[config.mk]
export PLATFORM = asap7
export DESIGN_NAME = spi_register_sequencer
export DESIGN_NICKNAME = d
export VERILOG_FILES = /design/src/rtl/spi_register_sequencer_pkg.sv /design/src/rtl/spi_pin_sync.sv /design/src/rtl/spi_register_sequencer.sv
export SDC_FILE = /design/constraint.sdc
export NUM_CORES = 1
export LEC_CHECK = 0
export ABC_AREA = 0
export BUFFER_PORTS_ARGS = -buffer_cell BUFx2_ASAP7_75t_R
export CORE_MARGIN = 1.2
export CORE_UTILIZATION = 45
export CORNER = BC
export DETAILED_ROUTE_END_ITERATION = 10
export PLACE_DENSITY = 0.66
export SLEW_MARGIN = 20
export SYNTH_ARGS = -nofsm -noshare
export SYNTH_HDL_FRONTEND = slang
export SYNTH_SLANG_ARGS = --single-unit
[constraint.sdc]
# times in ps, capacitances in fF
create_clock -name clk -period 440 [get_ports clk]
set_clock_uncertainty 15 [all_clocks]
set_input_delay 44 -clock clk [delete_from_list [all_inputs] [get_ports clk]]
set_output_delay 44 -clock clk [all_outputs]
set_load 2 [all_outputs]
[src/rtl/spi_register_sequencer_pkg.sv]
// Shared constants and state encoding for the SPI-to-register-bus sequencer.
package spi_register_sequencer_pkg;

    localparam int CMD_READ_BIT = 7;
    localparam int DEF_ADDR_W   = 7;
    localparam int DEF_DATA_W   = 8;

    typedef enum logic [1:0] {
        ST_IDLE,
        ST_CMD,
        ST_WDATA,
        ST_RDATA
    } state_t;

endpackage

[src/rtl/spi_pin_sync.sv]
// Synchronises RSPCK/MOSI/SSL into the clk domain and flags RSPCK/SSL edges.
module spi_pin_sync #(
    parameter int SYNC_STAGES = 2
) (
    input  logic clk,
    input  logic rst,
    input  logic i_sck,
    input  logic i_mosi,
    input  logic i_ssl,
    output logic o_mosi,
    output logic o_sck_rise,
    output logic o_sck_fall,
    output logic o_ssl_rise,
    output logic o_ssl_fall
);

    logic [SYNC_STAGES-1:0] r_sck;
    logic [SYNC_STAGES-1:0] r_mosi;
    logic [SYNC_STAGES-1:0] r_ssl;
    logic                   r_sck_d;
    logic                   r_ssl_d;

    // SSL resets deselected so leaving reset never looks like a frame edge
    always_ff @(posedge clk or posedge rst) begin
        if (rst) begin
            r_sck   <= '0;
            r_mosi  <= '0;
            r_ssl   <= '1;
            r_sck_d <= 1'b0;
            r_ssl_d <= 1'b1;
        end else begin
            r_sck   <= {r_sck[SYNC_STAGES-2:0], i_sck};
            r_mosi  <= {r_mosi[SYNC_STAGES-2:0], i_mosi};
            r_ssl   <= {r_ssl[SYNC_STAGES-2:0], i_ssl};
            r_sck_d <= r_sck[SYNC_STAGES-1];
            r_ssl_d <= r_ssl[SYNC_STAGES-1];
        end
    end

    assign o_mosi     = r_mosi[SYNC_STAGES-1];
    assign o_sck_rise =  r_sck[SYNC_STAGES-1] & ~r_sck_d;
    assign o_sck_fall = ~r_sck[SYNC_STAGES-1] &  r_sck_d;
    assign o_ssl_rise =  r_ssl[SYNC_STAGES-1] & ~r_ssl_d;
    assign o_ssl_fall = ~r_ssl[SYNC_STAGES-1] &  r_ssl_d;

endmodule

[src/rtl/spi_register_sequencer.sv]
// SPI slave front end that turns command/data bytes into auto-incrementing
// register writes and prefetching register reads.
module spi_register_sequencer
    import spi_register_sequencer_pkg::*;
#(
    parameter int ADDR_W      = DEF_ADDR_W,
    parameter int DATA_W      = DEF_DATA_W,
    parameter int SYNC_STAGES = 2
) (
    input  logic              clk,
    input  logic              rst,
    input  logic              RSPCK,
    input  logic              MOSI,
    output logic              MISO,
    input  logic              SSL,
    output logic [ADDR_W-1:0] reg_addr,
    output logic [DATA_W-1:0] reg_wdata,
    output logic              reg_we,
    output logic              reg_re,
    input  logic [DATA_W-1:0] reg_rdata,
    output logic              frame_active,
    output logic              frame_error
);

    localparam logic [ADDR_W-1:0] ADDR_ONE = 1;

    logic w_mosi, w_sck_rise, w_sck_fall, w_ssl_rise, w_ssl_fall;

    spi_pin_sync #(.SYNC_STAGES(SYNC_STAGES)) u_sync (
        .clk        (clk),
        .rst        (rst),
        .i_sck      (RSPCK),
        .i_mosi     (MOSI),
        .i_ssl      (SSL),
        .o_mosi     (w_mosi),
        .o_sck_rise (w_sck_rise),
        .o_sck_fall (w_sck_fall),
        .o_ssl_rise (w_ssl_rise),
        .o_ssl_fall (w_ssl_fall)
    );

    state_t              r_state, w_next;
    logic [2:0]          r_cnt;
    logic [DATA_W-2:0]   r_rx;
    logic [DATA_W-1:0]   r_tx;
    logic [ADDR_W-1:0]   r_addr;
    logic [DATA_W-1:0]   r_wdata;
    logic                r_we, r_re, r_re_d, r_err;

    logic                w_active, w_rise, w_fall, w_byte_done;
    logic [DATA_W-1:0]   w_byte;

    // Edges only count inside a frame; state drops to IDLE on the SSL-rise
    // edge, so a byte completing in that same clk still lands.
    assign w_active    = (r_state != ST_IDLE);
    assign w_rise      = w_sck_rise & w_active;
    assign w_fall      = w_sck_fall & w_active;
    assign w_byte_done = w_rise & (r_cnt == 3'd7);
    assign w_byte      = {r_rx, w_mosi};

    always_ff @(posedge clk or posedge rst) begin
        if (rst) r_state <= ST_IDLE;
        else     r_state <= w_next;
    end

    always_comb begin
        w_next = r_state;
        case (r_state)
            ST_IDLE: if (w_ssl_fall) w_next = ST_CMD;
            ST_CMD:  if (w_byte_done) w_next = w_byte[CMD_READ_BIT] ? ST_RDATA : ST_WDATA;
            default: w_next = r_state;
        endcase
        if (w_ssl_rise) w_next = ST_IDLE;
    end

    always_ff @(posedge clk or posedge rst) begin
        if (rst) begin
            r_cnt   <= 3'd0;
            r_rx    <= '0;
            r_tx    <= '0;
            r_addr  <= '0;
            r_wdata <= '0;
            r_we    <= 1'b0;
            r_re    <= 1'b0;
            r_re_d  <= 1'b0;
            r_err   <= 1'b0;
        end else begin
            r_we   <= 1'b0;
            r_re   <= 1'b0;
            r_err  <= 1'b0;
            r_re_d <= r_re;

            if (r_we) r_addr <= r_addr + ADDR_ONE;

            if (w_ssl_fall) begin
                r_cnt <= 3'd0;
                r_rx  <= '0;
            end else if (w_ssl_rise) begin
                r_cnt <= 3'd0;
                r_err <= w_active & (r_cnt != 3'd0) & ~w_byte_done;
            end else if (w_rise) begin
                r_cnt <= r_cnt + 3'd1;
                r_rx  <= w_byte[DATA_W-2:0];
            end

            if (w_byte_done) begin
                case (r_state)
                    ST_CMD: begin
                        r_addr <= w_byte[ADDR_W-1:0];
                        r_re   <= w_byte[CMD_READ_BIT];
                    end
                    ST_WDATA: begin
                        r_wdata <= w_byte;
                        r_we    <= 1'b1;
                    end
                    ST_RDATA: begin
                        r_addr <= r_addr + ADDR_ONE;
                        r_re   <= 1'b1;
                    end
                    default: ;
                endcase
            end

            // The fall right after a byte boundary keeps the freshly loaded
            // MSB on the pin; the other seven falls advance it.
            if (w_ssl_fall)
                r_tx <= '0;
            else if (r_re_d)
                r_tx <= reg_rdata;
            else if (w_fall && r_cnt != 3'd0)
                r_tx <= {r_tx[DATA_W-2:0], 1'b0};
        end
    end

    assign MISO         = w_active & r_tx[DATA_W-1];
    assign reg_addr     = r_addr;
    assign reg_wdata    = r_wdata;
    assign reg_we       = r_we;
    assign reg_re       = r_re;
    assign frame_active = w_active;
    assign frame_error  = r_err;

endmodule

==> impl_metrics.csv, run 1 <==
group,metric,value,unit
yosys,synth_seq_cells,47,
setup_path,critPathKind,"register to register",
power,power_density,4930,nW/um2
clocking,clk-insertion-delay-late,42,ps
detailed_routing,wl_per_cell,1.52,um
sta,final-setup-viol-count,0,
yosys,synth_top_area_share,52.0,%
setup_path,worstSetupEndpointType,"register",
yosys,asyncSetResetFlopFracSynth,100,%
die,initial_core_util,47.4,%
clocking,numCtsBuffers,5,
yosys,synth_top_area_cell,"DFFASRHQNx1",
cells_and_area,nNetsFinal,321,
yosys,syn_area_per_cell,0.154,um2
setup_path,start_kind,"register",
sta,holdWs,5.89,ps
clocking,cts_hold_buf,7,
clocking,root_buffer,"BUFx2",
detailed_routing,first_pass_iters,4,
sta,hold_violations,0,
sta,fmax,3.89,GHz
detailed_routing,wirelength,565,um
run,cap_viol_max_count,0,
die,core_area,72.3,um2
detailed_routing,drc_errors,0,
sta,period_share,58.4,%
yosys,ys_warn_count,1,
worst_hold_path,worstHoldStart,"MOSI",
global_route,grt_max_degree,28,
global_route,grt_pass1_vias,2101,
cells_and_area,layout-drive-gt1-share,29.4,%
sta,tns,0,ps
detailed_routing,num_vias,2244,
setup_path,cp-startpoint,"r_state[1]$_DFFE_PP0P_",
die,die_x,11.1,um
sta,period_minus_slack,257,ps
sta,slew_violations,0,
power,finalPower,0.000202,W
die,num_rows,31,
cells_and_area,diodes,0,
die,pin_count,33,
power,ir_drop,1490,uV
global_route,grt_pass1_wl,950,um
cells_and_area,nFillCells,390,
detailed_routing,drt_iter0_drc,64,
place,port_buffers,32,
power,leakage,19.1,nW
status,run_status,"finished, final reports clean",
yosys,syn-instance-count,222,
yosys,yosysMostFrequentCell,"DFFASRHQNx1",
die,die-area,124,um2
clocking,cts_setup_buffers,0,
place,dpl.hpwl,425,um
setup_path,crit_arrival,271,ps
sta,relSlewSlack,45.8,%
sta,rsz0062_at_grt,"no",
yosys,synth_ff_type,"DFFASRHQNx1",
cells_and_area,area_growth,19.5,%
clocking,cts_resized,0,
clocking,cts_tree,"built",
yosys,synth_area_leaders,"DFFASRHQNx1 52%, OA21x2 6.3%, NAND2x1 5.4%, INVx1 4.6%, OAI22x1 3.8%",
yosys,yosysUniqueCellTypes,28,
detailed_routing,ant_nets,0,
sta,worst_slack,183,ps
place,preCtsSetupSlack,192,ps
detailed_routing,routed_via_density,6.05,
yosys,seq_area_frac_synth,52.0,%
global_route,grt_overflow,0,
setup_path,path_max_fanout,17,
setup_path,timing.rr.start,"r_state[1]$_DFFE_PP0P_",
clocking,cts_buffer_depth,2,
setup_path,cp.required,454,ps
clocking,clkTransAtPathRegs,33,ps
place,gp_congestion,0.575,
clocking,clkSinkCount,47,
clocking,h-tree-depth,2,
sta,tightest_slew,173,ps
global_route,grt_usage,5.81,%
yosys,syn_area,34.3,um2
worst_hold_path,min_path_type,"input port to register",
die,fp.dieH,11.1,um
yosys,synth_common_cells,"47 x DFFASRHQNx1, 36 x INVx1, 21 x NAND2x1, 21 x OA21x2, 14 x OR3x1",
[logic make-up after synthesis]
family | count (synthesis) | share of synthesized area [%]
compound gates | 55 | 17.9
buf+inv | 43 | 6.64
flops | 47 | 52.0
simple gates | 69 | 20.1
xor+xnor | 7 | 3.28
other cells | 1 | 0.128
[registers in the layout (all words and copies together) (netlist names), 2 cells and up]
signal / count
reg_addr: 7
r_tx: 8
reg_wdata: 8
u_sync.r_sck: 2
u_sync.r_ssl: 2
r_cnt: 3
u_sync.r_mosi: 2
r_rx: 7
r_state: 2
[stage by stage]
step                cell area [um2]  std cells  util, %
floorplan                      36.3        268        -
global placement               39.8        356     55.1
detailed placement             39.8        356     55.1
CTS                            41.0        371     56.6
global route                   41.0        371     56.6
finish                         41.0        371     56.6
[path summary, 6_finish.rpt]
| kind | endpoint | slack [ps] | depth (start not counted) |
|---|---|---|---|
| worst min-delay path | u_sync.r_mosi[0]$_DFF_PP0_ | 6 | 3 |
| min in group asynchronous | r_rx[3]$_DFFE_PP0P_ | 27 | 2 |
| worst max register to register | reg_wdata[2]$_DFFE_PP0P_ | 183 | 4 |
| worst max-delay path | reg_wdata[2]$_DFFE_PP0P_ | 183 | 4 |
| worst min register to register | r_re_d$_DFF_PP0_ | 13 | 1 |
| max in group asynchronous | r_tx[2]$_DFFE_PP0P_ | 305 | 3 |
[routing by layer]
metal  up-vias  track usage, %  share of wire, %  wire length (um)
M6           0               0                 0                 0
M3         104            11.5                48               274
M2        1260            13.4                41               234
M7           -               0                 0                 0
M1         857               -                 -                 -
M5           0            1.41               2.7                15
M4          23            2.05               7.3                41
[area by class of cell]
| cell class | instances | area [um2] | share of cell area [%] |
|---|---|---|---|
| clock buffers | 6 | 0.437 | 1.07 |
| well taps | 62 | 1.81 | 4.41 |
| multi-input cells | 131 | 14.1 | 34.5 |
| clock inverters | 2 | 0.190 | 0.463 |
| flip-flops and latches | 47 | 17.8 | 43.5 |
| repair buffers | 40 | 2.93 | 7.16 |
| inverters | 36 | 1.57 | 3.84 |
| tie cells | 47 | 2.06 | 5.02 |
[cells in the final DEF, fill, tap and decap left out, types with 2 or more instances in the layout]
cell         netlist  layout
OR4x1              2       2
XOR2x2             2       2
DFFASRHQNx1       47      47
AO21x1            10      10
OA21x2            21      21
AND2x2             5       5
OR5x1              3       3
AO32x1             2       2
AO221x1            2       2
TIEHIx1            1      47
BUFx2              6      45
NOR2x1             7       7
OR2x2              4       4
INVx1             36      36
NAND2x1           21      21
XNOR2x2            5       5
OAI21x1            8       8
OAI22x1            9       9
AOI21x1            2       2
OR3x1             14      14
AND3x1             8       8
[power breakdown]
part / leakage [nW] / switching (W) / internal, W
clock: 0.408 / 0.0000549 / 0.0000221
sequential: 4.85 / 0.00000326 / 0.0000974
combinational: 13.9 / 0.0000163 / 0.00000793
total: 19.1 / 0.0000745 / 0.000127
[worst max-delay path: stages, from the launching register on]
cell and delay [ps]:
DFFASRHQNx1 85, AND2x4 33, OR5x1 44, NOR3x2 33, OA21x2 26
Power figures use the tool's default switching activity.
==> inputs of run 2 (changes only) <==
Clock period 440 ps to 250 ps, I/O delays scaled along.
==> run 2 against run 1 <==
  * Sequential share of layout area fell by 1.5 points
  * Power grew 76%
  * Flip-flop and latch count unchanged
  * Maximum frequency up 15%
  * Critical path type unchanged
  * Largest cell class unchanged
  * Critical path depth unchanged
  * Cell area is 3.5% higher
==> impl_metrics.csv, run 2 (synthesis gave the netlist of run 1 again) <==
group,metric,value,unit
clocking,clk-insertion-delay-late,41,ps
power,ir_drop,3350,uV
clocking,h-tree-depth,2,
setup_path,slowest_delay,64,ps
clocking,cts_setup_buffers,0,
sta,period_share,89.3,%
status,run_status,"finished, final reports clean",
detailed_routing,routed_via_density,5.99,
worst_hold_path,min_path_type,"input port to asynchronous set/reset pin",
power,power_density,8410,nW/um2
setup_path,cp.required,264,ps
detailed_routing,first_pass_iters,3,
cells_and_area,fin_area,42.4,um2
cells_and_area,layout-drive-gt1-share,33.5,%
die,core_area,72.3,um2
detailed_routing,ant_nets,0,
die,die_x,11.1,um
global_route,grt_pass1_wl,960,um
clocking,root_buffer,"BUFx2",
cells_and_area,diodes,0,
setup_path,reg2reg_slack,27,ps
cells_and_area,final_common_cell,"BUFx2",
power,p_sw_share,36.9,%
cells_and_area,nFillCells,418,
die,initial_core_util,47.4,%
setup_path,critPathKind,"register to register",
cells_and_area,nNetsFinal,340,
die,num_rows,31,
place,gp_congestion,0.561,
sta,fmax,4.48,GHz
setup_path,path_depth,4,
setup_path,crit_arrival,237,ps
setup_path,crit_chain,"AND2x4 -> OR5x1 -> NOR3x2 -> OA21x2",
power,leakage,20.3,nW
power,clock_power_share,36.8,%
sta,tightest_slew,126,ps
global_route,grt_usage,5.88,%
detailed_routing,num_vias,2336,
cells_and_area,layout_common_cells,"59 x BUFx2, 47 x DFFASRHQNx1, 47 x TIEHIx1, 36 x INVx1",
global_route,grt_max_degree,20,
power,sequentialPowerShare,49.7,%
sta,hold_violations,0,
detailed_routing,wl_m2,240,um
clocking,numCtsBuffers,5,
power,comb_power_share,13.5,%
setup_path,worstSetupEndpointType,"register",
power,p_sw,0.000132,W
run,cap_viol_max_count,0,
global_route,grt_overflow,0,
clocking,cts_tree,"built",
clocking,clkSinkCount,47,
place,port_buffers,32,
global_route,grt_pass1_vias,2150,
cells_and_area,area_growth,23.6,%
cells_and_area,multi_input_area,14.1,um2
sta,final-setup-viol-count,0,
power,p_int,0.000225,W
setup_path,critPathBufInv,0,
sta,rsz0062_at_grt,"no",
place,placed_area,40.2,um2
place,dpl.hpwl,426,um
detailed_routing,drt_iter0_drc,66,
setup_path,ff2ff_path_depth,4,
cells_and_area,fin_util,58.6,%
sta,period_minus_slack,223,ps
setup_path,regToRegEndpoint,"reg_wdata[2]$_DFFE_PP0P_",
sta,tns,0,ps
cells_and_area,layout.area.seq,17.8,um2
clocking,clkTransAtPathRegs,32,ps
detailed_routing,drc_errors,0,
detailed_routing,wirelength,577,um
power,finalPower,0.000356,W
setup_path,cp_slowest_cell,"DFFASRHQNx1",
die,die-area,124,um2
clocking,cts_buffer_depth,2,
detailed_routing,maxUsedRoutingLayer,"M5",
sta,slew_violations,0,
setup_path,start_kind,"register",
setup_path,timing.rr.start,"r_state[1]$_DFFE_PP0P_",
detailed_routing,wl_per_cell,1.48,um
die,fp.dieH,11.1,um
die,pin_count,33,
setup_path,path_max_fanout,17,
setup_path,critical-path-top-delay-family,"simple AND/OR/NAND/NOR gates",
sta,relSlewSlack,60.8,%
detailed_routing,wl_m4,47,um
detailed_routing,m3_wirelength,274,um
-- run 2: changes by cell type in the layout (fill, tap and decap cells not counted), sizes merged --
cell  delta
BUF     +18
INV      +1
-- run 2: worst max-delay path by stage --
| stage | endpoint | slack (ps) | start |
|---|---|---|---|
| floorplan | reg_wdata[0]$_DFFE_PP0P_ | 38 | r_state[1]$_DFFE_PP0P_ |
| global placement | reg_wdata[2]$_DFFE_PP0P_ | 33 | r_state[1]$_DFFE_PP0P_ |
| finish | reg_wdata[2]$_DFFE_PP0P_ | 27 | r_state[1]$_DFFE_PP0P_ |
| global route | reg_wdata[2]$_DFFE_PP0P_ | 21 | r_state[1]$_DFFE_PP0P_ |
| detailed placement | reg_wdata[2]$_DFFE_PP0P_ | 32 | r_state[1]$_DFFE_PP0P_ |
| CTS | reg_wdata[2]$_DFFE_PP0P_ | 26 | r_state[1]$_DFFE_PP0P_ |
-- run 2: metrics by stage --
| step | worst slack, ps | hold slack (ps) | cells |
|---|---|---|---|
| floorplan | 38.4 | 0.0282 | 268 |
| global placement | 33.0 | 11.1 | 360 |
| detailed placement | 32.2 | 11.1 | 360 |
| CTS | 26.5 | 0.0863 | 389 |
| global route | 20.6 | 1.77 | 390 |
| finish | 26.7 | 4.07 | 390 |
-- run 2: layer usage --
layer  vias to the layer above  GRT usage, %
M7                           -             0
M6                           0             0
M5                           0          1.51
M4                          23          2.01
M3                         118          11.2
M2                        1300          14.0
M1                         895             -
-- run 2: worst min-delay path, stage by stage --
cell and delay, ps:
BUFx2 10, BUFx2 12, INVx1 47
-- run 2: power groups by stage --
stage | registers [W] | clock network (W) | logic (W)
after global placement | 0.000183 | 0 | 0.0000403
after detailed placement | 0.000183 | 0 | 0.0000405
after CTS | 0.000177 | 0.000133 | 0.0000475
final | 0.000177 | 0.000131 | 0.0000479
after global routing | 0.000178 | 0.000142 | 0.0000510
after floorplan | 0.000182 | 0 | 0.0000314
-- run 2: area by class of cell --
cell class | count | share of cell area (%)
Sequential cell | 47 | 42.1
Multi-Input combinational cell | 131 | 33.4
Timing Repair Buffer | 59 | 10.3
Tie cell | 47 | 4.85
Tap cell | 62 | 4.27
Inverter | 36 | 3.72
Clock buffer | 5 | 0.860
Clock inverter | 3 | 0.551
-- run 2: repair_timing --
action,CTS,global route
hold endpoints to repair,24,1
hold buffers,21,1
resized for setup,0,0
==> inputs of run 3 (changes only) <==
Settings changed: CORE_UTILIZATION 45 to 60, CTS_BUF_LIST from default to BUFx4_ASAP7_75t_R BUFx8_ASAP7_75t_R, PLACE_DENSITY 0.66 to 0.83.
==> run 3 against run 2 <==
  * Core utilization increased by 18 points
  * Hold slack got worse by 2.3 ps
  * Critical path type unchanged
  * Via count increased by 0.90%
  * Count of clock-buffer cells in the layout unchanged
  * Clock power increased by 11%
  * Sequential power about the same
  * Cell area decreased by 0.76%
  * Final cell count decreased by 2.8%
  * Largest cell class unchanged
  * Non-clock buffer count decreased by 2
==> impl_metrics.csv, run 3 (synthesis gave the netlist of run 1 again) <==
group,metric,value,unit
power,leakage,20.3,nW
setup_path,critPathBufInv,0,
global_route,grt_pass1_wl,985,um
global_route,grtUsagem3,14.5,%
die,num_rows,27,
place,gp_congestion,0.550,
run,cap_viol_max_count,0,
setup_path,crit_chain,"OR2x2 -> OR5x1 -> NOR3x2 -> OA21x2",
detailed_routing,drt_iter0_drc,82,
cells_and_area,multi_input_area,14.1,um2
place,dp.cells,351,
setup_path,path_max_fanout,17,
power,power_density,8790,nW/um2
sta,relSlewSlack,66.3,%
clocking,cts_resized,0,
global_route,use_m4,2.26,%
global_route,grt_busiest_layer,"M2",
detailed_routing,wl_m4,55,um
sta,fmax,4.67,GHz
setup_path,slowest_delay,55,ps
setup_path,cp_slowest_cell,"DFFASRHQNx1",
sta,hold_violations,0,
clocking,clkSinkCount,47,
cells_and_area,layout-drive-gt1-share,32.9,%
setup_path,path_depth,4,
setup_path,critPathKind,"register to register",
detailed_routing,wl_m2,217,um
setup_path,worstSetupEndpointType,"register",
setup_path,critical-path-top-delay-family,"simple AND/OR/NAND/NOR gates",
detailed_routing,routed_via_density,6.22,
sta,period_share,85.7,%
detailed_routing,wirelength,571,um
clocking,clkTransAtPathRegs,22,ps
detailed_routing,drc_errors,0,
global_route,grt_pass1_vias,2149,
clocking,cts_buffer_depth,2,
clocking,cts_tree,"built",
die,pin_count,33,
worst_hold_path,holdPathStages,4,
detailed_routing,first_pass_iters,3,
status,run_status,"finished, final reports clean",
clocking,h-tree-depth,2,
sta,rsz0062_at_grt,"no",
cells_and_area,nNetsFinal,338,
sta,slew_violations,0,
cells_and_area,layout.area.seq,17.8,um2
clocking,cts_hold_buf,20,
cells_and_area,nFillCells,268,
die,die_x,9.96,um
global_route,grt_overflow,0,
cells_and_area,final_common_cell,"BUFx2",
die,initial_core_util,62.6,%
global_route,grt_usage,7.56,%
cells_and_area,fin_cells,379,
detailed_routing,num_vias,2357,
global_route,grt_max_degree,48,
setup_path,cp.required,265,ps
die,die-area,99.2,um2
die,fp.dieH,9.96,um
sta,tns,0,ps
detailed_routing,m3_wirelength,275,um
setup_path,ff2ff_path_depth,4,
global_route,grt_util_m2,18.2,%
worst_hold_path,min_path_type,"input port to register",
cells_and_area,layout_common_cells,"53 x BUFx2, 47 x DFFASRHQNx1, 47 x TIEHIx1, 36 x INVx1",
sta,final-setup-viol-count,0,
setup_path,start_kind,"register",
detailed_routing,wl_per_cell,1.51,um
clocking,cts_setup_buffers,0,
sta,period_minus_slack,214,ps
clocking,root_buffer,"BUFx4",
die,core_area,54.7,um2
sta,tightest_slew,108,ps
clocking,numCtsBuffers,5,
detailed_routing,ant_nets,0,
setup_path,crit_arrival,229,ps
cells_and_area,diodes,0,
cells_and_area,area_growth,22.7,%
power,ir_drop,2720,uV
place,port_buffers,32,
place,dpl.hpwl,412,um
clocking,clk-insertion-delay-late,44,ps
==> run 3: worst reg2reg max path: cells and delay by family, from the launching register on <==
| kind | cells | stage delay (ps) |
|---|---|---|
| flops | 1 | 55 |
| simple gates | 3 | 103 |
| compound gates | 1 | 28 |
==> run 3: area by class of cell <==
type / instances / share of cell area (%)
inverter: 36 / 3.74
clock buffer: 5 / 1.21
multi-input combinational: 131 / 33.6
tie: 47 / 4.89
clock inverter: 2 / 0.381
sequential: 47 / 42.4
tap: 54 / 3.74
timing repair buffer: 57 / 10.0
==> run 3: layer usage <==
metal,up-vias,part of all wire [%]
M7,-,0
M3,155,48
M1,890,-
M4,25,9.6
M6,0,0
M2,1287,38
M5,0,3.9
==> run 3: final timing paths <==
check                      slack [ps]                        end                       from
max reg2reg                        36   reg_wdata[3]$_DFFE_PP0P_       r_cnt[0]$_DFFE_PP0P_
min in group asynchronous           7       r_cnt[2]$_DFFE_PP0P_                        rst
min reg2reg                        16  u_sync.r_ssl[1]$_DFF_PP1_  u_sync.r_ssl[0]$_DFF_PP1_
min                                 2        r_tx[1]$_DFFE_PP0P_               reg_rdata[1]
max                                36   reg_wdata[3]$_DFFE_PP0P_       r_cnt[0]$_DFFE_PP0P_
max in group asynchronous         169   u_sync.r_ssl_d$_DFF_PP1_                        rst
==> run 3: power breakdown <==
part	internal, W	leakage (nW)	switching [W]
clock	0.0000530	0.495	0.0000918
combinational	0.0000176	14.9	0.0000300
sequential	0.000172	4.85	0.00000572
==> run 3: per-stage QoR <==
step           worst slack, ps  total power, W  cell area [um2]  hold slack (ps)  utilization [%]
2_1_floorplan             38.4        0.000213             36.3           0.0282                -
3_3_place_gp              43.6        0.000222             39.8             11.1             72.8
3_5_place_dp              41.2        0.000223             39.8             11.2             72.8
4_1_cts                   36.9        0.000370             42.0            0.180             76.7
5_1_grt                   27.6        0.000380             42.0             1.43             76.8
6_report                  35.7        0.000370             42.0             1.78             76.8
